**config.mk**
```make
export PLATFORM = asap7
export DESIGN_NAME = data_mem_arbiter_flat
export DESIGN_NICKNAME = d
export VERILOG_FILES = /design/src/rtl/data_mem_arbiter_if.sv /design/src/rtl/data_mem_arbiter.sv /design/src/flat_wrapper.sv
export SDC_FILE = /design/constraint.sdc
export NUM_CORES = 1
export LEC_CHECK = 0
export BUFFER_PORTS_ARGS = -buffer_cell BUFx2_ASAP7_75t_R
export CELL_PAD_IN_SITES_DETAIL_PLACEMENT = 1
export CELL_PAD_IN_SITES_GLOBAL_PLACEMENT = 1
export CORE_MARGIN = 2.5
export CORE_UTILIZATION = 33
export CORNER = BC
export CTS_CLUSTER_SIZE = 8
export DETAILED_ROUTE_END_ITERATION = 6
export GPL_TIMING_DRIVEN = 0
export PLACE_DENSITY_LB_ADDON = 0.15
export SYNTH_ARGS = -nofsm -noshare
export SYNTH_HDL_FRONTEND = slang
export SYNTH_SLANG_ARGS = --single-unit
```
**constraint.sdc**
```tcl
# times in ps, capacitances in fF
create_clock -name clk -period 160 [get_ports clk]
set_input_delay 8 -clock clk [delete_from_list [all_inputs] [get_ports clk]]
set_output_delay 8 -clock clk [all_outputs]
set_load 10 [all_outputs]
```
**src/rtl/data_mem_arbiter_if.sv**
```systemverilog
// Request/response bundle for two requesters plus the single-port data memory port.
// slave = arbiter side, master = requesters and memory model side.
interface data_mem_arbiter_if #(
    parameter int ADDR_W = 8,
    parameter int DATA_W = 8
);
    logic              m0_req;
    logic              m0_we;
    logic [ADDR_W-1:0] m0_addr;
    logic [DATA_W-1:0] m0_wdata;
    logic              m0_ack;
    logic              m0_err;
    logic [DATA_W-1:0] m0_rdata;

    logic              m1_req;
    logic              m1_we;
    logic [ADDR_W-1:0] m1_addr;
    logic [DATA_W-1:0] m1_wdata;
    logic              m1_ack;
    logic              m1_err;
    logic [DATA_W-1:0] m1_rdata;

    logic [ADDR_W-1:0] mem_address;
    logic [DATA_W-1:0] mem_write_data;
    logic              mem_write_enable;
    logic [DATA_W-1:0] mem_read_data;

    modport slave (
        input  m0_req, m0_we, m0_addr, m0_wdata,
        input  m1_req, m1_we, m1_addr, m1_wdata,
        input  mem_read_data,
        output m0_ack, m0_err, m0_rdata,
        output m1_ack, m1_err, m1_rdata,
        output mem_address, mem_write_data, mem_write_enable
    );

    modport master (
        output m0_req, m0_we, m0_addr, m0_wdata,
        output m1_req, m1_we, m1_addr, m1_wdata,
        output mem_read_data,
        input  m0_ack, m0_err, m0_rdata,
        input  m1_ack, m1_err, m1_rdata,
        input  mem_address, mem_write_data, mem_write_enable
    );
endinterface

```
**src/rtl/data_mem_arbiter.sv**
```systemverilog
// Two-requester arbiter/sequencer for a single-port synchronous data memory.
// Latency: grant in IDLE, memory drive next cycle, ack two cycles after grant; requesters hold req until ack.
module data_mem_arbiter #(
    parameter int ADDR_W      = 8,
    parameter int DATA_W      = 8,
    parameter int MEM_BASE    = 64,
    parameter int MEM_TOP     = 127,
    parameter bit ROUND_ROBIN = 1'b1
) (
    input  logic                 clk,
    input  logic                 rst_n,
    data_mem_arbiter_if.slave    bus
);
    localparam logic [ADDR_W-1:0] BASE_ADDR = ADDR_W'(MEM_BASE);
    localparam logic [ADDR_W-1:0] TOP_ADDR  = ADDR_W'(MEM_TOP);

    typedef enum logic [1:0] {IDLE, ACCESS, RESP} state_t;

    state_t            state;
    logic              lat_id;
    logic              lat_we;
    logic              lat_ok;
    logic              pref;
    logic              rd_ok;
    logic              ack0;
    logic              ack1;
    logic              err0;
    logic              err1;
    logic [ADDR_W-1:0] mem_addr_q;
    logic [DATA_W-1:0] mem_wdata_q;
    logic              mem_we_q;

    logic              any_req;
    logic              grant_id;
    logic              sel_we;
    logic [ADDR_W-1:0] sel_addr;
    logic [DATA_W-1:0] sel_wdata;
    logic              sel_ok;

    always_comb begin
        any_req = bus.m0_req | bus.m1_req;
        if (bus.m0_req && bus.m1_req) begin
            grant_id = ROUND_ROBIN ? pref : 1'b0;
        end else begin
            grant_id = bus.m1_req;
        end
        sel_we    = grant_id ? bus.m1_we    : bus.m0_we;
        sel_addr  = grant_id ? bus.m1_addr  : bus.m0_addr;
        sel_wdata = grant_id ? bus.m1_wdata : bus.m0_wdata;
        sel_ok    = (sel_addr >= BASE_ADDR) && (sel_addr <= TOP_ADDR);
    end

    always_ff @(posedge clk or negedge rst_n) begin
        if (!rst_n) begin
            state       <= IDLE;
            lat_id      <= 1'b0;
            lat_we      <= 1'b0;
            lat_ok      <= 1'b0;
            pref        <= 1'b0;
            rd_ok       <= 1'b0;
            ack0        <= 1'b0;
            ack1        <= 1'b0;
            err0        <= 1'b0;
            err1        <= 1'b0;
            mem_addr_q  <= '0;
            mem_wdata_q <= '0;
            mem_we_q    <= 1'b0;
        end else begin
            case (state)
                IDLE: begin
                    if (any_req) begin
                        lat_id      <= grant_id;
                        lat_we      <= sel_we;
                        lat_ok      <= sel_ok;
                        pref        <= ~grant_id;
                        mem_addr_q  <= sel_addr;
                        mem_wdata_q <= sel_wdata;
                        // Out-of-range writes turn into harmless reads.
                        mem_we_q    <= sel_we & sel_ok;
                        state       <= ACCESS;
                    end
                end
                ACCESS: begin
                    mem_we_q <= 1'b0;
                    ack0     <= ~lat_id;
                    ack1     <= lat_id;
                    err0     <= ~lat_id & ~lat_ok;
                    err1     <= lat_id & ~lat_ok;
                    rd_ok    <= ~lat_we & lat_ok;
                    state    <= RESP;
                end
                RESP: begin
                    ack0  <= 1'b0;
                    ack1  <= 1'b0;
                    err0  <= 1'b0;
                    err1  <= 1'b0;
                    rd_ok <= 1'b0;
                    state <= IDLE;
                end
                default: state <= IDLE;
            endcase
        end
    end

    // Memory read data arrives during RESP, so rdata is steered combinationally.
    assign bus.m0_ack           = ack0;
    assign bus.m1_ack           = ack1;
    assign bus.m0_err           = err0;
    assign bus.m1_err           = err1;
    assign bus.m0_rdata         = (ack0 && rd_ok) ? bus.mem_read_data : '0;
    assign bus.m1_rdata         = (ack1 && rd_ok) ? bus.mem_read_data : '0;
    assign bus.mem_address      = mem_addr_q;
    assign bus.mem_write_data   = mem_wdata_q;
    assign bus.mem_write_enable = mem_we_q;
endmodule

```
**src/flat_wrapper.sv**
```systemverilog
// flat-port wrapper written by rule: the top's interface ports become plain ports
module data_mem_arbiter_flat 
#(
    parameter int ADDR_W      = 8,
    parameter int DATA_W      = 8,
    parameter int MEM_BASE    = 64,
    parameter int MEM_TOP     = 127,
    parameter bit ROUND_ROBIN = 1'b1
)
  (clk, rst_n, bus_m0_req, bus_m0_we, bus_m0_addr, bus_m0_wdata, bus_m1_req, bus_m1_we, bus_m1_addr, bus_m1_wdata, bus_mem_read_data, bus_m0_ack, bus_m0_err, bus_m0_rdata, bus_m1_ack, bus_m1_err, bus_m1_rdata, bus_mem_address, bus_mem_write_data, bus_mem_write_enable);
  data_mem_arbiter_if #(.ADDR_W(ADDR_W), .DATA_W(DATA_W)) bus_i ();
  input  logic clk;
  input  logic rst_n;
  input wire logic [$bits(bus_i.m0_req)-1:0] bus_m0_req;
  input wire logic [$bits(bus_i.m0_we)-1:0] bus_m0_we;
  input wire logic [$bits(bus_i.m0_addr)-1:0] bus_m0_addr;
  input wire logic [$bits(bus_i.m0_wdata)-1:0] bus_m0_wdata;
  input wire logic [$bits(bus_i.m1_req)-1:0] bus_m1_req;
  input wire logic [$bits(bus_i.m1_we)-1:0] bus_m1_we;
  input wire logic [$bits(bus_i.m1_addr)-1:0] bus_m1_addr;
  input wire logic [$bits(bus_i.m1_wdata)-1:0] bus_m1_wdata;
  input wire logic [$bits(bus_i.mem_read_data)-1:0] bus_mem_read_data;
  output wire logic [$bits(bus_i.m0_ack)-1:0] bus_m0_ack;
  output wire logic [$bits(bus_i.m0_err)-1:0] bus_m0_err;
  output wire logic [$bits(bus_i.m0_rdata)-1:0] bus_m0_rdata;
  output wire logic [$bits(bus_i.m1_ack)-1:0] bus_m1_ack;
  output wire logic [$bits(bus_i.m1_err)-1:0] bus_m1_err;
  output wire logic [$bits(bus_i.m1_rdata)-1:0] bus_m1_rdata;
  output wire logic [$bits(bus_i.mem_address)-1:0] bus_mem_address;
  output wire logic [$bits(bus_i.mem_write_data)-1:0] bus_mem_write_data;
  output wire logic [$bits(bus_i.mem_write_enable)-1:0] bus_mem_write_enable;
  assign bus_i.m0_req = bus_m0_req;
  assign bus_i.m0_we = bus_m0_we;
  assign bus_i.m0_addr = bus_m0_addr;
  assign bus_i.m0_wdata = bus_m0_wdata;
  assign bus_i.m1_req = bus_m1_req;
  assign bus_i.m1_we = bus_m1_we;
  assign bus_i.m1_addr = bus_m1_addr;
  assign bus_i.m1_wdata = bus_m1_wdata;
  assign bus_i.mem_read_data = bus_mem_read_data;
  assign bus_m0_ack = bus_i.m0_ack;
  assign bus_m0_err = bus_i.m0_err;
  assign bus_m0_rdata = bus_i.m0_rdata;
  assign bus_m1_ack = bus_i.m1_ack;
  assign bus_m1_err = bus_i.m1_err;
  assign bus_m1_rdata = bus_i.m1_rdata;
  assign bus_mem_address = bus_i.mem_address;
  assign bus_mem_write_data = bus_i.mem_write_data;
  assign bus_mem_write_enable = bus_i.mem_write_enable;
  data_mem_arbiter #(.ADDR_W(ADDR_W), .DATA_W(DATA_W), .MEM_BASE(MEM_BASE), .MEM_TOP(MEM_TOP), .ROUND_ROBIN(ROUND_ROBIN)) u_core (.clk(clk), .rst_n(rst_n), .bus(bus_i));
endmodule
```
# Word-level counts from Yosys, hierarchy flattened
# Cells that the tools add are included.
# Widths: inputs -> output; s select.
totals:
  ff_bits: 28
  in_bits: 46
  output_inout_bits: 37
op_classes:
  n_lt_le_gt_ge: 2
  n_eq_ne: 3
  n_mux: 15
  bitwise_logic: 9
  reduce_logical: 9
ops:
  columns: ["cell", "count"]
  rows:
  - ["$mux 8", 4]
  - ["$pmux 1 s2", 6]
  - ["$ge 8x7->1 const B", 1]
  - ["$le 8x7->1 const B", 1]
  - ["$and 1x1->1", 4]
  - ["$logic_and 1x1->1", 4]
  - ["$not 1->1", 4]
  - ["$pmux 2 s2", 1]
  - ["$reduce_and 2->1", 2]
  - ["$reduce_bool 2->1", 2]
  - ["$mux 1", 3]
  - ["$eq 2x1->1 const B", 1]
  - ["$eq 2x2->1 const B", 1]
  - ["$logic_not 2->1", 1]
  - ["$mux 2", 1]
  - ["$ne 2x1->1 const B", 1]
  - ["$or 1x1->1", 1]

# Logic depth before layout (Yosys ltp)
# Gate-level depths: netlist of the first run.
depth:
  depth_word: 8
  mapped_depth: 6

# Worst setup path after synthesis of the first run
# OpenSTA, ideal clock, no wires.
synth_timing:
  path_kind: "register to register"
  start: "reg u_core.state[0]"
  end: "reg u_core.mem_wdata_q[5] (netlist: u_core.bus.mem_write_data[5])"
  setup_ps: 14.7
  arrival_ps: 149.0
  path_slack_ps: -3.6
  path_stages_with_launch: 7
  synth_period_minus_slack_ps: 163.6
  cell_sequence: "DFFASRHQNx1 > INVx2 > OR3x1 > BUFx6f > BUFx6f > NAND2x1 > OA21x2"
synth_via:
  elab_chain_cells: 2
synth_lines:
  columns: ["item", "line", "rtl"]
  rows:
  - ["start: declaration", "data_mem_arbiter.sv:19", "state_t state;"]
  - ["start signal: assignment", "data_mem_arbiter.sv:55", "state <= IDLE;"]
  - ["start signal: assignment", "data_mem_arbiter.sv:80", "state <= ACCESS;"]
  - ["start signal: assignment", "data_mem_arbiter.sv:90", "state <= RESP;"]
  - ["$logic_not 2->1", "data_mem_arbiter.sv:69", "case (state)"]
  - ["$reduce_and 2->1 (no line)", null, null]
  - ["end signal: assignment", "data_mem_arbiter.sv:77", "mem_wdata_q <= sel_wdata;"]
  - ["end: declaration", "data_mem_arbiter.sv:30", "logic [DATA_W-1:0] mem_wdata_q;"]
# Every way passes these cells.
# A chain may end at the register's enable or synchronous reset.

# Final worst setup path of the first run
layout_timing:
  start: "reg u_core.rd_ok"
  end: "out bus_m1_rdata[2]"
layout_via:
  elab_chain_cells: 2
layout_lines:
  columns: ["item", "line", "rtl"]
  rows:
  - ["start: declaration", "data_mem_arbiter.sv:24", "logic rd_ok;"]
  - ["start signal: assignment", "data_mem_arbiter.sv:89", "rd_ok <= ~lat_we & lat_ok;"]
  - ["$logic_and 1x1->1", "data_mem_arbiter.sv:111", "assign bus.m1_rdata = (ack1 && rd_ok) ? bus.mem_read_data : '0;"]
  - ["$mux 8", "data_mem_arbiter.sv:111", null]
  - ["end: declaration", "flat_wrapper.sv:28", "output wire logic [$bits(bus_i.m1_rdata)-1:0] bus_m1_rdata;"]
# Every way passes these cells.

==> metrics.txt, run 1 <==
fin nets=between 300 and 400; worst hold path class=input port to register; Synth area leader=DFFASRHQNx1; Setup TNS Final=-146 ps; final std cells w/o fill=between 300 and 400; WP data arrival=around 160 ps; Routability Congestion=approximately 0.51; DP Wirelength=598 um; Avg WL per Cell=just over 2 um; Yosys cell types=23; ANT cells=0; cells after synthesis=184; Starting Density=0.349; Clock Latency Late Sink=between 30 and 40 ps; DRC Markers=0; layout cell share with drive strength beyond 1=0.535; worst-path fanout max=8; Via Count=2176; Worst setup EP type=output pin; status=finished, violations left; Compound-Gate Fraction of Synth Area=0.203; global route overflow=0; DRT iter0 DRCs=15; peak supply drop=between 10 and 15 mV; Max-slew headroom=0.687; Max-Cap Viols=0; post-synthesis adder-cell area fraction=0; dpl ws=-16.5 ps; Via density=5.54; die width=approximately 14 um; total power=about 2.0 mW; row count=30; CTS tree=built; DR pass1 iterations=3; IO Pins=83; pwr dens=53400 nW/um^2; ys flop type=DFFASRHQNx1; placed cells=between 300 and 400; core box area=roughly 70 sq um; Synth Register Bits=28; die height=roughly 14 um; syn_area_per_cell=0.130 sq um; PortBufs=a little over 80; Post-Route Skew=a little over 3 ps; max-slew violation count=0; htree depth=1; Post-synth top cells=28 x DFFASRHQNx1, 26 x INVx1, 22 x AO21x1; Fmax achieved=~5900 MHz; share of the core filled with cells=0.551; dominant cells by area after synthesis=DFFASRHQNx1 44%, OA21x2 8.1%, AO21x1 8.0%; Num CTS Buffers=3; Final Worst Setup Slack=-10.1 ps; GRT Total Usage=0.0512; area grow syn2layout=58.0%; nature of the critical path startpoint=register; drt total wl=just over 800 um; RSZ-0062 raised after global routing=true; DIE AREA=183 sq um; cell area after synthesis=between 20 and 25 sq um; required time worst endpoint=roughly 150 ps; critical path class=register to output pin; CTS Root Cell=BUFx2; vias in the first global route=2185; clk slew on worst S/H paths=between 30 and 40 ps; xor/xnor share of the synthesized area=0; Final min period=170 ps; Yosys top cell area share=0.443; Antenna Nets Post-Route=0; Final Setup Violations=16; Simple-Gate Fraction of Synth Area=0.251; register area share after synthesis=0.443; clk sink count=28; global-route wire length before repair=between 1000 and 1500 um; maximum root-to-sink buffer count=2; count leader, synth=DFFASRHQNx1; worst-margin pin slew=100 ps; failing checks=setup timing; largest net degree at the start of global routing=29; Layout fillers=approximately 550; Hold Vio Cnt, Final=0; ys async rst share=1.00; largest family of logic cells by synthesized area=simple AND/OR/NAND/NOR gates; static leakage=22.2 nW; period utilisation layout=1.06; Yosys warnings=1
-- timing repair --
action                                 in CTS  in global routing
pin swaps                                  11                 14
gates cloned                                0                  3
setup buffers                               7                  5
hold buffers                               21                  0
endpoints found under the hold margin      47                  0
setup endpoints to repair                  36                 30
resized for setup                          51                 11
-- sequential cells by signal (all words and copies together) (netlist names) --
register                     cells
u_core.bus.mem_address           8
u_core.bus.mem_write_data        8
u_core.state                     2
u_core.bus.m0_ack                1
u_core.bus.m0_err                1
u_core.bus.m1_ack                1
u_core.bus.m1_err                1
u_core.bus.mem_write_enable      1
u_core.lat_id                    1
u_core.lat_ok                    1
u_core.lat_we                    1
u_core.pref                      1
u_core.rd_ok                     1
-- power by group --
part	leakage (nW)	switching (mW)	internal (mW)
clock	0.283	0.0821	0.0541
combinational	18.6	0.777	0.557
sequential	3.30	0.103	0.447
-- through the flow --
step           cell area [sq um]  hold WS (ps)
2_1_floorplan               25.1         -8.90
3_3_place_gp                32.9          25.6
3_5_place_dp                32.9          25.0
4_1_cts                     36.8          1.22
5_1_grt                     37.8         0.308
6_report                    37.8          1.35
-- final timing paths --
path	startpoint	endpoint	slack, ps	cells after the start
max	u_core.rd_ok$_DFFE_PN0P_	bus_m1_rdata[2]	-10	3
min	bus_m1_wdata[4]	u_core.bus.mem_write_data[4]$_DFFE_PN0P_	1	4
max reg2reg	u_core.pref$_DFFE_PN0P_	u_core.bus.mem_write_data[7]$_DFFE_PN0P_	1	6
min reg2reg	u_core.bus.mem_address[7]$_DFFE_PN0P_	u_core.bus.mem_address[7]$_DFFE_PN0P_	41	1
max in group asynchronous	rst_n	u_core.bus.m0_err$_DFFE_PN0P_	123	4
min in group asynchronous	rst_n	u_core.bus.mem_write_data[2]$_DFFE_PN0P_	6	4
-- layer usage --
| metal | global-route usage | wire, um | vias to the layer above |
|---|---|---|---|
| M6 | 0 | 0 | 0 |
| M1 | - | - | 863 |
| M4 | 0.0352 | 116 | 40 |
| M2 | 0.107 | 303 | 1156 |
| M5 | 0.0201 | 52 | 2 |
| M3 | 0.0902 | 339 | 115 |
| M7 | 0 | 0 | - |
-- placed cells by master (no fill, tap or decap), drive strengths merged, types with 2 or more instances in the layout --
cell type | synthesis | routed
BUF | 9 | 130
OR3 | 2 | 2
AND2 | 19 | 19
DFFASRHQN | 28 | 28
AO21 | 22 | 22
NAND2 | 22 | 23
TIEHI | 1 | 28
AO32 | 3 | 3
OA21 | 19 | 19
NOR2 | 5 | 5
AND3 | 20 | 20
INV | 29 | 29
-- area by class of cell --
cell class | count | area (sq um) | area share
Inverter | 29 | 1.33 | 0.0351
Sequential cell | 28 | 10.6 | 0.280
Tie cell | 28 | 1.22 | 0.0324
Buffer | 9 | 1.24 | 0.0327
Multi-Input combinational cell | 118 | 11.4 | 0.300
Timing Repair Buffer | 117 | 9.94 | 0.263
Clock buffer | 4 | 0.394 | 0.0104
Tap cell | 60 | 1.75 | 0.0462
-- kinds of logic after synthesis --
family / count (synthesis)
buffers and inverters: 38
other: 1
and+or+nand+nor: 68
DFF: 28
AOI/OAI and AO/OA: 49
-- critical path, cell delays in order, from the launching register on --
cell,delay (ps)
DFFASRHQNx1,62
NOR2x2,20
AND2x2,21
BUFx6f,15
Power figures use the tool's default switching activity.
==> run 2, diff against run 1 <==
--- a/config.mk
+++ b/config.mk
@@ -5,6 +5,7 @@
 export SDC_FILE = /design/constraint.sdc
 export NUM_CORES = 1
 export LEC_CHECK = 0
+export ABC_AREA = 1
 export BUFFER_PORTS_ARGS = -buffer_cell BUFx2_ASAP7_75t_R
 export CELL_PAD_IN_SITES_DETAIL_PLACEMENT = 1
 export CELL_PAD_IN_SITES_GLOBAL_PLACEMENT = 1
@@ -15,6 +16,7 @@
 export DETAILED_ROUTE_END_ITERATION = 6
 export GPL_TIMING_DRIVEN = 0
 export PLACE_DENSITY_LB_ADDON = 0.15
+export SLEW_MARGIN = 20
 export SYNTH_ARGS = -nofsm -noshare
 export SYNTH_HDL_FRONTEND = slang
 export SYNTH_SLANG_ARGS = --single-unit
==> run 2 against run 1 <==
  * The flow now finishes without violations
  * Critical path type is now register to register
  * Sequential power is 12% lower
  * Fmax is 6.4% higher
  * Via count is 1.3% higher
  * Cell count is 7.1% higher
  * Die area is 3.0% higher
  * Largest power group unchanged
  * Worst setup slack better by 10 ps
==> metrics.txt, run 2 <==
Max-Cap Viols=0; Final min period=approximately 160 ps; layout cell share with drive strength beyond 1=0.460; global-route wire length before repair=roughly 1200 um; drt total wl=approximately 800 um; worst-path fanout max=5; max-slew violation count=0; Synth Register Bits=28; CP peak stage delay=roughly 58 ps; Post-synth top cells=62 x NAND2x1, 28 x DFFASRHQNx1, 26 x INVx1; Synth area leader=DFFASRHQNx1; Num CTS Buffers=3; WP data arrival=~190 ps; syn_area_per_cell=roughly 0.13 sq um; pwr dens=46700 nW/um^2; required time worst endpoint=approximately 190 ps; CTS tree=built; Final Worst Setup Slack=around 0.15 ps; clk sink count=28; largest net degree at the start of global routing=29; CP top delay family=flip-flops; IO Pins=slightly above 80; die height=around 14 um; peak supply drop=between 9 and 10 mV; CP dominant cell by count=NAND2x1; count leader, synth=NAND2x1; Routability Congestion=between 0.5 and 0.6; Post-Route Skew=approximately 2.8 ps; Critical path buffers and inverters=1; Hold Crit Start=bus_m1_addr[6]; Yosys warnings=1; M2 WL=257 um; Via Count=approximately 2200; ys async rst share=1.00; DP Wirelength=567 um; DRT iter0 DRCs=40; worst r2r src=u_core.pref$_DFFE_PN0P_; Starting Density=0.347; ANT cells=0; critical path class=register to register; DRC Markers=0; worst-margin pin slew=roughly 95 ps; period utilisation layout=0.999; area grow syn2layout=60.7%; CP Launch Point=u_core.pref$_DFFE_PN0P_; row count=31; core box area=72.3 sq um; placed instance area=about 34 sq um; Worst path slowest cell=DFFASRHQNx1; PortBufs=81; M4 routed WL=between 70 and 80 um; htree depth=1; status=finished clean; dominant cells by area after synthesis=DFFASRHQNx1 42%, NAND2x1 22%, AO21x1 6.6%; dpl ws=-2.96 ps; register area share after synthesis=0.423; Yosys top cell area share=0.423; maximum root-to-sink buffer count=2; clk slew on worst S/H paths=32 ps; placed cells=between 300 and 400; global route overflow=0; Avg WL per Cell=between 1.5 and 2 um; leading cell types in the layout, fill and taps excluded=114 x BUFx2, 62 x NAND2x1, 28 x DFFASRHQNx1, 28 x TIEHIx1, 25 x BUFx6f; RSZ-0062 raised after global routing=true; Setup TNS Final=0 ps; Max-slew headroom=0.702; nature of the critical path startpoint=register; DIE AREA=188 sq um; Via density=5.24; DR WL M3=between 300 and 400 um; cell area after synthesis=roughly 25 sq um; Final Setup Violations=0; GRT Total Usage=0.0498; cells after synthesis=between 150 and 200; worst hold path class=input port to register; final std cells w/o fill=421; DR pass1 iterations=2; CP Cell Sequence=AND2x4, NOR2x2, BUFx6f, NAND2x1, AO21x1, NAND2x1; vias in the first global route=roughly 2200; CTS Root Cell=BUFx2; Layout fillers=~580; static leakage=23.2 nW; Worst setup EP type=register; Clock Latency Late Sink=roughly 38 ps; die width=approximately 14 um; Fmax achieved=6260 MHz; ys flop type=DFFASRHQNx1; Antenna Nets Post-Route=0; fin nets=between 400 and 500; total power=about 1.9 mW; most common cell after layout, fill and taps aside=BUFx2; Hold Vio Cnt, Final=0; final instance area=around 40 sq um; Yosys cell types=23
[run 2: cell types whose count changed after synthesis, sizes merged, moves of 3 or more]
cell	change
AND2	-17
AO21	-3
NOR2	+4
OAI21	+4
AND3	-4
OA21	-19
NAND2	+43
[run 2: logic make-up (layout without fill, tap and decap cells)]
| family | after synthesis | count (layout) | synth area share |
|---|---|---|---|
| and+or+nand+nor | 94 | 94 | 0.349 |
| buffers and inverters | 36 | 178 | 0.102 |
| AOI/OAI and AO/OA | 30 | 30 | 0.118 |
| DFF | 28 | 28 | 0.423 |
| other | 1 | 28 | 0.00174 |
| xor gates and xnor gates | 1 | 1 | 0.00638 |
[run 2: layer usage]
layer  track usage  part of all wire
M6               0                 0
M4          0.0266             0.098
M3          0.0988              0.48
M2          0.0855              0.32
M5          0.0338             0.097
M7               0                 0
[run 2: stage by stage]
stage / hold WS [ps] / utilization
after floorplan: -8.90 / -
after global placement: 24.7 / 0.470
after detailed placement: 24.9 / 0.470
after CTS: 0.229 / 0.540
after global routing: 0.224 / 0.558
final: 1.52 / 0.558
[run 2: power breakdown]
part           total [mW]  switching (mW)  internal [mW]
sequential          0.484          0.0603          0.423
clock               0.132          0.0779         0.0541
combinational        1.27           0.817          0.454
total                1.89           0.955          0.932
[run 2: final timing paths]
check | endpoint | depth (start not counted) | slack (ps)
max | u_core.bus.mem_write_data[5]$_DFFE_PN0P_ | 6 | 0.2
min | u_core.lat_ok$_DFFE_PN0P_ | 5 | 2
max reg2reg | u_core.bus.mem_write_data[5]$_DFFE_PN0P_ | 6 | 0.2
min reg2reg | u_core.bus.m1_err$_DFFE_PN0P_ | 2 | 46
max in group asynchronous | u_core.bus.mem_write_enable$_DFFE_PN0P_ | 4 | 123
min in group asynchronous | u_core.bus.mem_address[1]$_DFFE_PN0P_ | 4 | 10
[run 2: layout make-up]
type | instances | area, sq um | area share
buffer | 8 | 1.34 | 0.0332
timing repair buffer | 138 | 11.6 | 0.288
clock buffer | 4 | 0.394 | 0.00975
multi-input combinational | 125 | 12.0 | 0.298
tap | 62 | 1.81 | 0.0448
sequential | 28 | 10.6 | 0.263
inverter | 28 | 1.33 | 0.0329
tie | 28 | 1.22 | 0.0303
[run 2: worst register-to-register path: stages, from the launching register on]
cell         delay (ps)
DFFASRHQNx1          58
AND2x4               23
NOR2x2               15
BUFx6f               19
NAND2x1               7
AO21x1               16
NAND2x1               9
[run 2: timing repair]
item,CTS,global route
setup buffers,7,3
endpoints found under the hold margin,48,8
cloned,1,0
setup endpoints to repair,26,30
hold buffers,38,8
pin swaps,3,12
gates resized for setup,49,11
==> run 3, diff against run 2 <==
--- a/config.mk
+++ b/config.mk
@@ -10,7 +10,7 @@
 export CELL_PAD_IN_SITES_DETAIL_PLACEMENT = 1
 export CELL_PAD_IN_SITES_GLOBAL_PLACEMENT = 1
 export CORE_MARGIN = 2.5
-export CORE_UTILIZATION = 33
+export CORE_UTILIZATION = 40
 export CORNER = BC
 export CTS_CLUSTER_SIZE = 8
 export DETAILED_ROUTE_END_ITERATION = 6
==> constraint.sdc (replaced) <==
# times in ps, capacitances in fF
create_clock -name clk -period 201 [get_ports clk]
set_input_delay 10.05 -clock clk [delete_from_list [all_inputs] [get_ports clk]]
set_output_delay 10.05 -clock clk [all_outputs]
set_load 10 [all_outputs]
==> run 3 against run 2 <==
  * Wire length is 6.4% lower
  * Utilization is 6.1 points higher
  * Cell count is 5.9% lower
  * Global-route usage is 0.48 points higher
  * Sequential share of layout area is 2.5 points higher
  * Clock skew is 0.16 ps higher
  * Largest cell class is now multi-input combinational cells
==> metrics.txt, run 3 (synthesized netlist as in run 2, its figures left out) <==
status=finished clean; IO Pins=83; placed instance area=about 34 sq um; global-route wire length before repair=1160 um; largest net degree at the start of global routing=29; PortBufs=81; placed cells=roughly 350; critical path class=register to output pin; Post-Route Skew=between 2 and 3 ps; worst hold path class=input port to async pin; Antenna Nets Post-Route=0; Via density=around 5.4; Fmax achieved=around 5200 MHz; Setup TNS Final=0 ps; die height=about 13 um; FF+latch area=10.6 sq um; most common cell after layout, fill and taps aside=BUFx2; DR WL M3=336 um; htree depth=1; final std cells w/o fill=approximately 400; M2 WL=roughly 240 um; core box area=a little under 60 sq um; DR pass1 iterations=4; period utilisation layout=0.954; Multi-input gate area=approximately 12 sq um; Max-Cap Viols=0; GRT Total Usage=0.0547; layout cell share with drive strength beyond 1=0.418; maximum root-to-sink buffer count=2; worst-path fanout max=10; CTS Root Cell=BUFx2; DIE AREA=167 sq um; CTS hold repair buffers=38; Final Setup Violations=0; required time worst endpoint=approximately 190 ps; pwr dens=approximately 39000 nW/um^2; ANT cells=0; row count=28; DRC Markers=0; CTS tree=built; Starting Density=0.421; Routability Congestion=~0.52; Worst setup EP type=output pin; Clock Latency Late Sink=approximately 38 ps; nature of the critical path startpoint=register; global route overflow=0; Via Count=2123; M4 routed WL=roughly 110 um; DP Wirelength=between 500 and 600 um; Hold Vio Cnt, Final=0; die width=between 10 and 15 um; fin nets=slightly below 400; leading cell types in the layout, fill and taps excluded=123 x BUFx2, 62 x NAND2x1, 28 x DFFASRHQNx1, 28 x TIEHIx1, 26 x INVx1; DRT iter0 DRCs=54; peak supply drop=around 9.0 mV; vias in the first global route=around 2200; worst-margin pin slew=93.5 ps; Post-CTS Setup Inserts=0; Avg WL per Cell=1.88 um; Final min period=between 150 and 200 ps; WHS=about 0.58 ps; clk sink count=28; Layout fillers=526; static leakage=19.6 nW; total power=about 1.4 mW; CTS resizes=0; Num CTS Buffers=3; RSZ-0062 raised after global routing=false; Max-slew headroom=0.708; clk slew on worst S/H paths=roughly 36 ps; area grow syn2layout=46.9%; final instance area=~37 sq um; WP data arrival=approximately 180 ps; drt total wl=between 700 and 800 um; max-slew violation count=0
[run 3: cell types whose count changed in the layout (fill, tap and decap cells not counted), sizes merged]
cell | previous run | this run
BUF | 150 | 130
INV | 28 | 29
[run 3: worst paths after layout]
kind | startpoint | slack [ps] | end | depth (start not counted)
max in group asynchronous | rst_n | 175 | u_core.bus.mem_write_data[3]$_DFFE_PN0P_ | 3
setup / recovery | u_core.rd_ok$_DFFE_PN0P_ | 9 | bus_m0_rdata[4] | 4
setup reg to reg | u_core.pref$_DFFE_PN0P_ | 15 | u_core.bus.mem_write_data[2]$_DFFE_PN0P_ | 7
hold / removal | rst_n | 0.6 | u_core.bus.mem_address[6]$_DFFE_PN0P_ | 3
hold reg to reg | u_core.bus.m1_err$_DFFE_PN0P_ | 46 | u_core.bus.m1_err$_DFFE_PN0P_ | 2
min in group clk | bus_m1_we | 2 | u_core.lat_we$_DFFE_PN0P_ | 4
[run 3: layer usage]
layer,part of all wire,vias up,GRT usage
M1,-,860,-
M7,0,-,0
M6,0,0,0
M3,0.45,130,0.108
M4,0.15,43,0.0386
M5,0.081,0,0.0246
M2,0.32,1090,0.0970
[run 3: power breakdown]
part | switching, mW | internal [mW]
sequential | 0.0494 | 0.337
clock | 0.0654 | 0.0237
combinational | 0.638 | 0.320
[run 3: layout make-up]
| type | instances | share of cell area |
|---|---|---|
| Tap cell | 56 | 0.0443 |
| Clock buffer | 3 | 0.00593 |
| Buffer | 8 | 0.0344 |
| Sequential cell | 28 | 0.288 |
| Clock inverter | 1 | 0.00198 |
| Multi-Input combinational cell | 125 | 0.323 |
| Inverter | 28 | 0.0348 |
| Timing Repair Buffer | 119 | 0.235 |
| Tie cell | 28 | 0.0332 |
[run 3: critical path: stages (launching register included)]
cell	delay (ps)
DFFASRHQNx1	44
INVx1	21
BUFx2	28
AND3x1	20
BUFx2	26
[run 3: per-stage QoR]
stage / utilization / setup slack (ps)
2_1_floorplan: - / 48.1
3_3_place_gp: 0.568 / 37.2
3_5_place_dp: 0.568 / 37.8
4_1_cts: 0.619 / 7.57
5_1_grt: 0.619 / 0.373
6_report: 0.619 / 9.26
